`config.mk`:
```
export PLATFORM = ihp-sg13g2
export DESIGN_NAME = sr_cmd_sequencer
export DESIGN_NICKNAME = d
export VERILOG_FILES = /design/src/rtl/sr_cmd_sequencer.sv
export SDC_FILE = /design/constraint.sdc
export NUM_CORES = 1
export LEC_CHECK = 0
export BUFFER_PORTS_ARGS = -buffer_cell sg13g2_buf_2
export CORE_MARGIN = 18
export CORE_UTILIZATION = 45
export DETAILED_ROUTE_END_ITERATION = 10
export PLACE_DENSITY = 0.66
export SETUP_SLACK_MARGIN = 0.4
export SLEW_MARGIN = 20
export SYNTH_ARGS = -nofsm -noshare
export SYNTH_HDL_FRONTEND = slang
export SYNTH_SLANG_ARGS = --single-unit
```
`constraint.sdc`:
```
create_clock -name clk -period 3 [get_ports clk]
set_input_delay 0.15 -clock clk [delete_from_list [all_inputs] [get_ports clk]]
set_output_delay 0.15 -clock clk [all_outputs]
set_load 0.02 [all_outputs]
```
`src/rtl/sr_cmd_sequencer.sv`:
```
// sr_cmd_sequencer
// Sequences set/clear commands onto a downstream SR flip-flop: drives s or r
// for HOLD_CYCLES cycles, then watches the flip-flop feedback until it
// matches the command (done pulse) or TIMEOUT check cycles elapse (err pulse).
// Every output is a flop, decoded from the next-state values so it lines up
// with the state it describes in the same cycle.
//
// Legal parameter ranges: HOLD_CYCLES 1..15, TIMEOUT 1..255.

module sr_cmd_sequencer #(
    parameter int unsigned HOLD_CYCLES = 2,
    parameter int unsigned TIMEOUT     = 8
) (
    input  logic       clk,
    input  logic       rst,        // asynchronous, active-low
    input  logic       cmd_valid,
    input  logic       cmd,        // 1 = set, 0 = clear
    output logic       cmd_ready,
    input  logic       fb,         // feedback from the downstream flip-flop
    output logic       s,
    output logic       r,
    output logic       busy,
    output logic       done,
    output logic       err,
    output logic [7:0] err_cnt
);

    // ------------------------------------------------------------------
    // Types and constants
    // ------------------------------------------------------------------
    typedef enum logic [1:0] {
        ST_IDLE  = 2'd0,
        ST_DRIVE = 2'd1,
        ST_CHECK = 2'd2
    } state_e;

    // Hold counter counts down from HOLD_CYCLES-1 to 0 inclusive, so the
    // drive phase lasts exactly HOLD_CYCLES cycles.
    localparam logic [3:0] HOLD_LOAD    = 4'(HOLD_CYCLES - 1);
    // Timeout counter holds the number of CHECK cycles already spent; the
    // TIMEOUT-th unmatched sample is the one taken when it equals TIMEOUT-1.
    localparam logic [7:0] TIMEOUT_LAST = 8'(TIMEOUT - 1);
    localparam logic [7:0] ERR_CNT_MAX  = 8'hFF;

    // ------------------------------------------------------------------
    // State and registered outputs
    // ------------------------------------------------------------------
    state_e     state_q,     state_d;
    logic       cmd_q,       cmd_d;
    logic [3:0] hold_q,      hold_d;
    logic [7:0] tcnt_q,      tcnt_d;
    logic [7:0] err_cnt_q,   err_cnt_d;
    logic       s_q,         s_d;
    logic       r_q,         r_d;
    logic       busy_q,      busy_d;
    logic       cmd_ready_q, cmd_ready_d;
    logic       done_q,      done_d;
    logic       err_q,       err_d;

    logic       handshake;
    logic       fb_match;
    logic       hold_expired;
    logic       timed_out;

    // ------------------------------------------------------------------
    // Condition decode shared by the next-state logic
    // ------------------------------------------------------------------
    // cmd_ready_q is low during reset and for the first cycle after release,
    // so a held cmd_valid is not taken until the block has settled in IDLE.
    assign handshake    = cmd_valid && cmd_ready_q;
    assign fb_match     = (fb == cmd_q);
    assign hold_expired = (hold_q == 4'd0);
    assign timed_out    = (tcnt_q == TIMEOUT_LAST);

    // Next-state, counter and pulse logic for the IDLE/DRIVE/CHECK sequencer
    always_comb begin
        // NOTE: every variable gets a default before the case statement so
        // no path leaves one unassigned, which would infer a latch.
        state_d   = state_q;
        cmd_d     = cmd_q;
        hold_d    = hold_q;
        tcnt_d    = tcnt_q;
        err_cnt_d = err_cnt_q;
        done_d    = 1'b0;
        err_d     = 1'b0;

        unique case (state_q)
            ST_IDLE: begin
                if (handshake) begin
                    cmd_d   = cmd;
                    hold_d  = HOLD_LOAD;
                    state_d = ST_DRIVE;
                end
            end

            ST_DRIVE: begin
                // The drive phase always runs to completion, even when the
                // feedback already matches the command.
                if (hold_expired) begin
                    tcnt_d  = 8'd0;
                    state_d = ST_CHECK;
                end else begin
                    hold_d  = hold_q - 4'd1;
                end
            end

            ST_CHECK: begin
                // A match on the final permitted sample still wins over the
                // timeout, so done and err can never fire together.
                if (fb_match) begin
                    done_d  = 1'b1;
                    state_d = ST_IDLE;
                end else if (timed_out) begin
                    err_d   = 1'b1;
                    state_d = ST_IDLE;
                    if (err_cnt_q != ERR_CNT_MAX) begin
                        err_cnt_d = err_cnt_q + 8'd1;
                    end
                end else begin
                    tcnt_d  = tcnt_q + 8'd1;
                end
            end

            default: begin
                state_d = ST_IDLE;
            end
        endcase
    end

    // Output decode from the next state, so the registered outputs always
    // describe the state the FSM is in during the same cycle
    always_comb begin
        s_d         = (state_d == ST_DRIVE) &&  cmd_d;
        r_d         = (state_d == ST_DRIVE) && !cmd_d;
        busy_d      = (state_d != ST_IDLE);
        cmd_ready_d = (state_d == ST_IDLE);
    end

    // State register and counters; reset aborts any command in flight
    always_ff @(posedge clk or negedge rst) begin
        if (!rst) begin
            state_q   <= ST_IDLE;
            cmd_q     <= 1'b0;
            hold_q    <= 4'd0;
            tcnt_q    <= 8'd0;
            err_cnt_q <= 8'd0;
        end else begin
            // NOTE: sequential state uses non-blocking assignments so every
            // flop samples the pre-edge values, independent of statement order.
            state_q   <= state_d;
            cmd_q     <= cmd_d;
            hold_q    <= hold_d;
            tcnt_q    <= tcnt_d;
            err_cnt_q <= err_cnt_d;
        end
    end

    // Registered outputs; all drop to their inactive level immediately on reset
    always_ff @(posedge clk or negedge rst) begin
        if (!rst) begin
            s_q         <= 1'b0;
            r_q         <= 1'b0;
            busy_q      <= 1'b0;
            cmd_ready_q <= 1'b0;
            done_q      <= 1'b0;
            err_q       <= 1'b0;
        end else begin
            s_q         <= s_d;
            r_q         <= r_d;
            busy_q      <= busy_d;
            cmd_ready_q <= cmd_ready_d;
            done_q      <= done_d;
            err_q       <= err_d;
        end
    end

    // ------------------------------------------------------------------
    // Port mapping
    // ------------------------------------------------------------------
    assign s         = s_q;
    assign r         = r_q;
    assign busy      = busy_q;
    assign cmd_ready = cmd_ready_q;
    assign done      = done_q;
    assign err       = err_q;
    assign err_cnt   = err_cnt_q;

    // ------------------------------------------------------------------
    // Invariants of the drive and completion outputs
    // ------------------------------------------------------------------
    // The downstream SR flip-flop must never see set and reset together.
    a_sr_exclusive: assert property (@(posedge clk) !(s_q && r_q));

    // A command completes one way only.
    a_done_err_exclusive: assert property (@(posedge clk) disable iff (!rst)
        !(done_q && err_q));

    // Completion pulses last a single cycle.
    a_done_single: assert property (@(posedge clk) disable iff (!rst)
        done_q |=> !done_q);
    a_err_single: assert property (@(posedge clk) disable iff (!rst)
        err_q |=> !err_q);

endmodule
```
Word-level counts from Yosys, hierarchy flattened
Cells that the tools add are included.
{"block": "word_totals", "regBits": 29, "elab_cells": 58}
{"block": "op_classes", "mux": 19, "reduce_logical": 13, "n_bitwise": 1, "eq_ne": 11, "addsub": 3}
{"cell": "$mux 8", "count": 3}
{"cell": "$add 8x1->8 const B", "count": 2}
{"cell": "$pmux 8 s2", "count": 1}
{"cell": "$ne 2x2->1 const B", "count": 5}
{"cell": "$eq 8x3->1 const B", "count": 1}
{"cell": "$mux 2", "count": 4}
{"cell": "$mux 4", "count": 2}
{"cell": "$ne 8x8->1 const B", "count": 1}
{"cell": "$pmux 4 s2", "count": 1}
{"cell": "$reduce_and 4->1", "count": 2}
{"cell": "$mux 1", "count": 7}
{"cell": "$pmux 2 s3", "count": 1}
{"cell": "$reduce_bool 2->1", "count": 3}
{"cell": "$eq 2x1->1 const B", "count": 2}
{"cell": "$logic_not 2->1", "count": 2}
{"cell": "$logic_not 4->1", "count": 1}
{"cell": "$sub 4x1->4 const B", "count": 1}
{"cell": "$logic_and 1x1->1", "count": 3}
{"cell": "$reduce_and 3->1", "count": 1}
{"cell": "$eq 2x2->1 const B", "count": 1}
{"cell": "$eq 1x1->1", "count": 1}
{"cell": "$logic_not 1->1", "count": 1}
{"cell": "$not 1->1", "count": 1}

Longest topological paths before layout
Gate-level depths: netlist of the first run.
{"block": "depth", "ltp_word": 6, "ltp_mapped": 5}

Worst setup path before layout of the first run
No wires, ideal clock.
{"block": "synth_path", "path_type": "register -> register", "startpoint": "reg tcnt_q[4]", "endpoint": "reg err_cnt_q[6], in the netlist err_cnt[6]", "t_required_ps": 2878, "setup_ps": 122, "period_less_slack_ps": 1046, "path_stages_with_launch": 5, "t_arrival_ps": 924, "n_path_buf": 0, "path_slack_ps": 1954, "path_cell_list": "dfrbpq_1 -> nor4_2 -> nand2_2 -> nor4_1 -> mux2_1"}
{"block": "synth_between", "elab_chain_len": 2}
{"element": "start: declaration", "line_no": "51", "text": "logic [7:0] tcnt_q, tcnt_d;"}
{"element": "start signal: assignment", "line_no": "153", "text": "tcnt_q <= tcnt_d;"}
{"element": "$eq 8x3->1", "line_no": "73", "text": "assign timed_out = (tcnt_q == TIMEOUT_LAST);"}
{"element": "$reduce_and 4->1 (no line)"}
{"element": "end signal: assignment", "line_no": "154", "text": "err_cnt_q <= err_cnt_d;"}
{"element": "end: declaration", "line_no": "52", "text": "logic [7:0] err_cnt_q, err_cnt_d;"}
Every way passes these cells.
A chain may end at the register's enable or synchronous reset.

Worst setup path in the final report of the first run
{"block": "layout_path", "startpoint": "reg cmd_q", "endpoint": "reg tcnt_q[6]"}
{"block": "layout_between", "elab_chain_len": 3}
{"element": "start: declaration", "line_no": "49", "text": "logic cmd_q, cmd_d;"}
{"element": "start signal: assignment", "line_no": "151", "text": "cmd_q <= cmd_d;"}
{"element": "$eq 1x1->1", "line_no": "71", "text": "assign fb_match = (fb == cmd_q);"}
{"element": "$ne 2x2->1 (no line)"}
{"element": "$reduce_and 4->1 (no line)"}
Every way passes these cells.

==> out/results.tsv, run 1 <==
stage	metric	value	unit
finish	fill count	291	
drt	Routed Antenna Nets	0	
critical_path	CP Launch Point	cmd_q	
sta	Rel. slew slack	86.0	%
drt	WL/cell	22.4	microns
sta	RSZ-0062 raised after global routing	no	
synth	top cells by area, synth	dfrbpq_1 (57%), mux2_1 (5.1%), nand2_1 (3.8%), a21oi_1 (3.6%), o21ai_1 (3.3%)	
floorplanning	I/O Pins	19	
clocking	TritonCTS Buffers	9	
critical_path	CP delay by family, top	simple AND/OR/NAND/NOR gates	
synth	#FFs+latches synth	29	
placed_design	DP Area	2700	sq um
hold_path	Hold Path Class	primary input to flip-flop	
clocking	CTS clk-pin slew, worst paths	0.04	ns
drt	vias per inst	6.35	
finish	Post-Layout Cell Count	168	
floorplanning	core area	5340	sq um
critical_path	element type at the critical path start	flip-flop	
finish	Reg area	1420	sq um
drt	Post-Route WL	3770	microns
sta	FMAX	828	MHz
critical_path	r2r worst-path depth	5	
critical_path	slowest cell delay on critical path	0.30	ns
floorplanning	Tapcells	0	
finish	Nets	172	
clocking	post-CTS setup buffer count	0	
finish	multi-input combinational cell area	1050	sq um
sta	final setup fails	0	
drt	via count	1066	
synth	Synth Warn #	1	
synth	Synth cell types	28	
placed_design	HPWL after detailed placement	2830	microns
finish	Design Area, Final	2850	sq um
synth	post-synth top area share	56.6	%
hold_path	number of stages on the worst hold path	2	
clocking	Clock Path Buffers	2	
sta	Period Utilization, post-route	40.3	%
placed_design	gpl congestion	0.452	
global_route	vias in the first global route	1085	
power_and_ir_drop	maximum VDD drop	0.00182	V
critical_path	CP Buf/Inv Count	1	
critical_path	data required time at the worst endpoint	3.09	ns
critical_path	launch point of the worst reg-to-reg path	cmd_q	
critical_path	crit-path cells	xor2_1 -> nand4_1 -> buf_1 -> or3_1 -> a21oi_1	
global_route	antenna violations before repair	0	
finish	Final Util	53.3	%
synth	Syn Inst Count	134	
clocking	TritonCTS clock tree	done	
critical_path	data arrival time of the critical path	1.30	ns
synth	top-count cell post-synth	dfrbpq_1	
clocking	clock latency on the worst-skew pair	0.21	ns
critical_path	r2r endpoint	tcnt_q[6]	
synth	area leader, netlist	dfrbpq_1	
synth	Post-synth top cells	dfrbpq_1 (29), nand2_1 (13), a21oi_1 (10)	
clocking	post-cts sizing count	0	
sta	post-route setup TNS	0	ns
critical_path	CP Max Fanout	6	
sta	Worst Skew	0.00246	ns
critical_path	CP Depth	5	
clocking	clock sinks	29	
sta	max-fanout violation count	0	
synth	syn avg cell area	18.7	sq um
sta	Final min period	1.21	ns
outcome	outcome	complete, no violations	
synth	sequential fraction of the synthesis area	56.6	%
placed_design	Placed Instances	156	
finish	ant diodes	0	
critical_path	FF-to-FF setup slack	1.79	ns
global_route	total grt overflow	0	
global_route	global-route wire length before repair	6390	microns
global_route	GRT Total Usage	4.79	%
clocking	H-Tree Depth	3	
clocking	CTS root buf	buf_4	
synth	Mapped Area	2510	sq um
drt	initial DRC count	79	
power_and_ir_drop	Leakage Power	0.170	uW
critical_path	Slowest-stage cell, CP	nand4_1	
synth	Synth Flop Type	dfrbpq_1	
finish	Area Overhead vs Synth	13.5	%
critical_path	Setup CP Type	flip-flop to flip-flop	
clocking	CTS Hold Bufs	0	
sta	fin. max-slew vios	0	
floorplanning	Die Y	111	microns
floorplanning	die area	12200	sq um
power_and_ir_drop	Pwr Density	356	nW/um^2
floorplanning	Horiz. Die Dim	111	microns
sta	Slew @ Worst Pin	0.350	ns
synth	Post-Syn Nets	139	
sta	Fin. Hold Viols	0	
global_route	pin count of the biggest net entering global routing	9	
floorplanning	Starting Density	47.0	%
drt	drt pass-1 iters	4	
placed_design	PortBufs	18	
job	maxcap violations	0	
critical_path	end point of the critical path	tcnt_q[6]	
floorplanning	Site Rows	19	
critical_path	endpoint class of the critical path	flip-flop	
finish	share of cells above drive strength 1	20.2	%
drt	# DRC	0	
-- how the worst min path moves through the flow --
stage,from,slack [ns],endpoint
4_1_cts,cmd,0.08,r
6_report,cmd,0.09,r
2_1_floorplan,cmd,0.23,r
3_5_place_dp,err_cnt[1],0.30,err_cnt[1]
5_1_grt,cmd,0.08,r
3_3_place_gp,hold_q[3],0.30,hold_q[3]
-- cells in the final DEF, fill, tap and decap left out, drive strengths merged, types with 5 or more instances in the layout --
cell,count
nor2,6
nor3,5
nand3,8
a21oi,10
nand2,14
buf,32
nand4,7
nor4,5
dfrbpq,29
inv,8
mux2,7
o21ai,9
-- registers in the layout, indices dropped and copies added, names as in the netlist --
signal,count
err_cnt,8
tcnt_q,8
hold_q,4
state_q,2
busy,1
cmd_q,1
cmd_ready,1
done,1
err,1
r,1
s,1
-- where the power goes --
part	internal, uW	switching [uW]
clock network	112	90.1
logic	69.2	95.5
registers	616	31.8
-- logic make-up after synthesis --
logic type      Yosys count  synth area share [%]
buf+inv                   6                  1.37
flops                    29                  56.6
simple gates             66                  26.2
xor+xnor                  4                  2.31
compound gates           22                  8.46
mux                       7                  5.06
-- through the flow --
step / setup slack, ns / hold WS, ns / total power, uW
6_report: 1.79 / 0.0908 / 1010
5_1_grt: 1.69 / 0.0755 / 1060
4_1_cts: 1.80 / 0.0840 / 1020
3_5_place_dp: 1.81 / 0.299 / 819
3_3_place_gp: 1.83 / 0.296 / 818
2_1_floorplan: 1.95 / 0.231 / 763
-- final cells by class --
class | instances | area share (%)
Sequential cell | 29 | 49.9
Inverter | 5 | 0.955
Multi-Input combinational cell | 99 | 37.0
Clock inverter | 3 | 0.573
Clock buffer | 9 | 4.59
Timing Repair Buffer | 23 | 7.01
-- routing by layer --
| metal | global-route usage [%] | vias to the layer above | routed length (microns) |
|---|---|---|---|
| Metal5 | 0 | - | 0 |
| Metal4 | 0 | 0 | 86 |
| Metal3 | 7.28 | 19 | 1660 |
| Metal2 | 12.6 | 475 | 2020 |
| Metal1 | - | 572 | - |
Note: power is estimated with default switching activity, not from simulation.
==> run 2, diff against run 1 <==
--- a/config.mk
+++ b/config.mk
@@ -9,7 +9,7 @@
 export CORE_MARGIN = 18
 export CORE_UTILIZATION = 45
 export DETAILED_ROUTE_END_ITERATION = 10
-export PLACE_DENSITY = 0.66
+export PLACE_DENSITY = 0.69
 export SETUP_SLACK_MARGIN = 0.4
 export SLEW_MARGIN = 20
 export SYNTH_ARGS = -nofsm -noshare
==> constraint.sdc (replaced) <==
create_clock -name clk -period 1.1 [get_ports clk]
set_input_delay 0.055 -clock clk [delete_from_list [all_inputs] [get_ports clk]]
set_output_delay 0.055 -clock clk [all_outputs]
set_load 0.02 [all_outputs]
==> run 2 against run 1 <==
Against the previous run:
- sequential power increased to 2.7 times the previous value
- flip-flop and latch count stayed put
- register-to-register slack worse by 1.7 ns
- worst hold slack got worse by 0.049 ns
- count of clock-buffer cells in the layout rose by 4
- cell area is 20% higher
- via count grew 21%
- sequential share of layout area decreased by 7.8 points
- critical path depth up 1
- worst setup slack got worse by 1.7 ns
- first-iteration DRC count rose by 35%
==> out/results.tsv, run 2 (synthesized netlist as in run 1, its figures left out) <==
stage	metric	value	unit
floorplanning	Site Rows	19	
sta	Period Utilization, post-route	94.7	%
critical_path	endpoint class of the critical path	flip-flop	
sta	Rel. slew slack	90.8	%
floorplanning	Starting Density	47.0	%
floorplanning	I/O Pins	19	
clocking	CTS clk-pin slew, worst paths	0.04	ns
critical_path	data arrival time of the critical path	1.14	ns
sta	max-fanout violation count	0	
sta	RSZ-0062 raised after global routing	yes	
finish	most frequent cells in the layout	buf_1 (34), buf_2 (26), dfrbpq_1 (20), buf_4 (11)	
sta	hold_ws	0.0416	ns
finish	fill count	255	
sta	post-route setup TNS	0	ns
drt	WL/cell	23.4	microns
floorplanning	Horiz. Die Dim	111	microns
placed_design	gpl congestion	0.477	
global_route	GRT Total Usage	5.73	%
clocking	TritonCTS clock tree	done	
drt	via count	1292	
finish	leading cell type in the layout, fill and taps excluded	buf_1	
clocking	clock sinks	29	
critical_path	r2r worst-path depth	6	
global_route	vias in the first global route	1286	
placed_design	worst slack at placement	0.0483	ns
sta	Fin. Hold Viols	0	
placed_design	HPWL after detailed placement	3240	microns
critical_path	CP Max Fanout	3	
clocking	TritonCTS Buffers	9	
clocking	CTS root buf	buf_4	
critical_path	data required time at the worst endpoint	1.20	ns
sta	final setup fails	0	
drt	drt pass-1 iters	4	
sta	Worst Skew	0.00728	ns
global_route	pin count of the biggest net entering global routing	9	
critical_path	Setup CP Type	flip-flop to flip-flop	
floorplanning	core area	5340	sq um
hold_path	number of stages on the worst hold path	3	
global_route	global-route wire length before repair	7570	microns
power_and_ir_drop	Pwr Density	927	nW/um^2
power_and_ir_drop	maximum VDD drop	0.00587	V
clocking	clock latency on the worst-skew pair	0.22	ns
sta	Setup WS post-layout	0.0583	ns
finish	share of cells above drive strength 1	35.0	%
clocking	Clock Path Buffers	2	
critical_path	end point of the critical path	err_cnt[6]	
critical_path	r2r endpoint	err_cnt[6]	
drt	# DRC	0	
finish	ant diodes	0	
outcome	outcome	complete, no violations	
global_route	antenna violations before repair	0	
drt	Post-Route WL	5000	microns
finish	Nets	214	
critical_path	element type at the critical path start	flip-flop	
floorplanning	Die Y	111	microns
placed_design	PortBufs	18	
critical_path	CP Launch Point	cmd_q	
floorplanning	die area	12200	sq um
sta	fin. max-slew vios	0	
job	maxcap violations	0	
hold_path	Hold Path Class	primary input to flip-flop	
power_and_ir_drop	Leakage Power	0.145	uW
sta	Slew @ Worst Pin	0.230	ns
finish	Area Overhead vs Synth	36.2	%
critical_path	FF-to-FF setup slack	0.06	ns
global_route	total grt overflow	0	
drt	vias per inst	6.04	
drt	Routed Antenna Nets	0	
critical_path	launch point of the worst reg-to-reg path	cmd_q	
sta	FMAX	960	MHz
drt	initial DRC count	107	
clocking	H-Tree Depth	3	
sta	Final min period	1.04	ns
floorplanning	Tapcells	0	
## run 2: changes by cell type in the layout (fill, tap and decap cells not counted), moves of 5 or more
cell,delta
buf_2,+8
dfrbpq_2,+9
nand2_2,+5
nand2_1,-5
buf_1,+29
dfrbpq_1,-9
buf_8,+6
## run 2: critical path, stage by stage, from the launching register on
cell      delay (ns)
dfrbpq_2        0.20
xor2_1          0.15
buf_1           0.11
nand3_1         0.08
buf_4           0.10
nor4_2          0.11
mux2_1          0.19
## run 2: stage by stage
stage	cells	power (uW)	area (sq um)	util, %
global placement	167	2280	2820	52.8
global route	214	3320	3420	63.9
CTS	205	3020	3240	60.6
finish	214	3170	3420	63.9
detailed placement	167	2290	2820	52.8
floorplan	134	2110	2550	-
## run 2: metal layers
metal / part of all wire (%) / GRT usage [%] / vias up / wire length [microns]
Metal5: 0 / 0 / - / 0
Metal1: - / - / 661 / -
Metal3: 38 / 8.04 / 51 / 1880
Metal4: 7.8 / 0.355 / 0 / 390
Metal2: 55 / 15.6 / 580 / 2730
## run 2: worst min path at each step
stage | from | end | slack [ns]
5_1_grt | cmd_valid | cmd_q | 0.02
3_3_place_gp | cmd | r | 0.21
3_5_place_dp | cmd | r | 0.21
6_report | cmd_valid | cmd_q | 0.04
4_1_cts | cmd_valid | cmd_q | 0.02
2_1_floorplan | cmd | r | 0.14
## run 2: cell type report
type	count	area (sq um)	share of cell area (%)
inverter	5	27.2	0.797
multi-input combinational	99	1140	33.2
sequential	29	1440	42.1
timing repair buffer	65	640	18.7
clock inverter	3	16.3	0.478
clock buffer	13	160	4.67
## run 2: report_power, final
group / switching [uW] / internal, uW
Combinational: 383 / 398
Clock: 259 / 347
Sequential: 86.0 / 1690
## run 2: timing repair
action	4_1_cts	5_1_grt
setup buffers	21	9
pin swaps	21	15
resized for setup	18	18
endpoints found under the setup margin	28	28
hold buffers	1	0
hold endpoints to repair	1	0
==> run 3, diff against run 2 <==
--- a/config.mk
+++ b/config.mk
@@ -10,6 +10,7 @@
 export CORE_UTILIZATION = 45
 export DETAILED_ROUTE_END_ITERATION = 10
 export PLACE_DENSITY = 0.69
+export REMOVE_ABC_BUFFERS = 1
 export SETUP_SLACK_MARGIN = 0.4
 export SLEW_MARGIN = 20
 export SYNTH_ARGS = -nofsm -noshare
==> run 3 against run 2 <==
Against the previous run:
- register-to-register slack better by 0.02 ns
- critical path depth unchanged
- clock power decreased by 7.4%
- total power shrank 1.9%
- worst hold slack better by 0.0078 ns
- combinational power is 0.8% lower
- worst setup slack better by 0.018 ns
- sequential power barely moved
- non-clock buffer count grew 5
- largest power group unchanged
==> out/results.tsv, run 3 (synthesized netlist as in run 1, its figures left out) <==
stage	metric	value	unit
outcome	outcome	complete, no violations	
global_route	pin count of the biggest net entering global routing	9	
sta	RSZ-0062 raised after global routing	yes	
drt	# DRC	0	
drt	drt pass-1 iters	4	
sta	max-fanout violation count	0	
critical_path	CP Max Fanout	4	
drt	WL Metal2	2770	microns
drt	WL/cell	22.2	microns
power_and_ir_drop	Leakage Power	0.146	uW
sta	Rel. slew slack	90.8	%
drt	Post-Route WL	4770	microns
power_and_ir_drop	Pwr Density	934	nW/um^2
placed_design	gpl congestion	0.455	
critical_path	data arrival time of the critical path	1.13	ns
critical_path	data required time at the worst endpoint	1.20	ns
drt	via count	1268	
global_route	global-route wire length before repair	7500	microns
sta	Final min period	1.02	ns
global_route	Most Crowded Layer GR	Metal2	
critical_path	element type at the critical path start	flip-flop	
floorplanning	Horiz. Die Dim	111	microns
clocking	clock sinks	29	
sta	Worst Skew	0.00484	ns
job	maxcap violations	0	
finish	Area Overhead vs Synth	32.5	%
critical_path	r2r worst-path depth	6	
power_and_ir_drop	maximum VDD drop	0.00932	V
finish	ant diodes	0	
floorplanning	Site Rows	19	
global_route	antenna violations before repair	0	
sta	FMAX	976	MHz
global_route	Metal4 Usage GRT	0	%
global_route	vias in the first global route	1204	
drt	Metal3 Wirelength	1780	microns
finish	Nets	219	
sta	final setup fails	0	
finish	most frequent cells in the layout	buf_1 (36), buf_2 (32), dfrbpq_1 (24)	
floorplanning	Tapcells	0	
finish	leading cell type in the layout, fill and taps excluded	buf_1	
sta	Slew @ Worst Pin	0.232	ns
global_route	Metal2 usage	16.4	%
drt	vias per inst	5.90	
clocking	TritonCTS Buffers	9	
floorplanning	Die Y	111	microns
drt	Routed Antenna Nets	0	
floorplanning	I/O Pins	19	
finish	share of cells above drive strength 1	32.1	%
placed_design	HPWL after detailed placement	3210	microns
global_route	Metal3 global-route usage	7.81	%
critical_path	endpoint class of the critical path	flip-flop	
clocking	H-Tree Depth	3	
floorplanning	core area	5340	sq um
sta	Fin. Hold Viols	0	
clocking	CTS clk-pin slew, worst paths	0.04	ns
global_route	GRT Total Usage	5.75	%
global_route	total grt overflow	0	
clocking	CTS root buf	buf_4	
hold_path	Hold Path Class	primary input to async pin	
placed_design	PortBufs	18	
sta	fin. max-slew vios	0	
floorplanning	die area	12200	sq um
clocking	Clock Path Buffers	2	
sta	post-route setup TNS	0	ns
critical_path	FF-to-FF setup slack	0.08	ns
clocking	clock latency on the worst-skew pair	0.22	ns
floorplanning	Starting Density	47.0	%
drt	initial DRC count	71	
clocking	TritonCTS clock tree	done	
finish	Final Util	62.2	%
critical_path	Setup CP Type	flip-flop to flip-flop	
drt	WL Metal4	217	microns
sta	Period Utilization, post-route	93.1	%
## run 3: where the power goes
| part | internal, uW | total [uW] | switching (uW) |
|---|---|---|---|
| combinational | 387 | 775 | 387 |
| clock | 306 | 562 | 256 |
| sequential | 1690 | 1770 | 81.9 |
## run 3: area by class of cell
cell class	count	area, sq um
clock buffers	9	131
clock inverters	3	16.3
fillers	270	2020
inverters	5	27.2
multi-input cells	99	1130
flip-flops and latches	29	1430
repair buffers	70	591
## run 3: per-layer routing
layer / part of all wire, % / vias to the layer above
Metal3: 37 / 37
Metal5: 0 / -
Metal2: 58 / 565
Metal4: 4.5 / 0
Metal1: - / 666
## run 3: timing repair
item                                    in CTS  in global routing
hold endpoints to repair                     1                  0
endpoints found under the setup margin      28                 29
resized for setup                           17                 14
pin swaps                                   16                 14
hold buffers                                 1                  0
setup buffers                               28                  7
## run 3: worst max-delay path, stage by stage, from the launching register on
cell and delay, ns:
dfrbpq_2 0.19, nor4_2 0.14, buf_2 0.13, nand2_2 0.07, buf_2 0.09, nor3_2 0.09
mux2_1 0.18
## run 3: final timing paths
kind / startpoint / end
max reg2reg: tcnt_q[5] / err_cnt[5]
min: rst / hold_q[3]
min in group clk: cmd_valid / s
max: tcnt_q[5] / err_cnt[5]
min reg2reg: err_cnt[1] / err_cnt[1]
max in group asynchronous: rst / err_cnt[1]
## run 3: through the flow
| stage | setup WS, ns | power (uW) | instance area [sq um] | std cells | hold WS, ns |
|---|---|---|---|---|---|
| floorplan | 0.0358 | 2080 | 2500 | 133 | 0.136 |
| global placement | 0.0561 | 2250 | 2790 | 167 | 0.209 |
| detailed placement | 0.00954 | 2270 | 2790 | 167 | 0.214 |
| CTS | 0.0951 | 3010 | 3220 | 208 | 0.0177 |
| global route | 0.0129 | 3260 | 3330 | 215 | 0.0307 |
| finish | 0.0758 | 3110 | 3330 | 215 | 0.0493 |
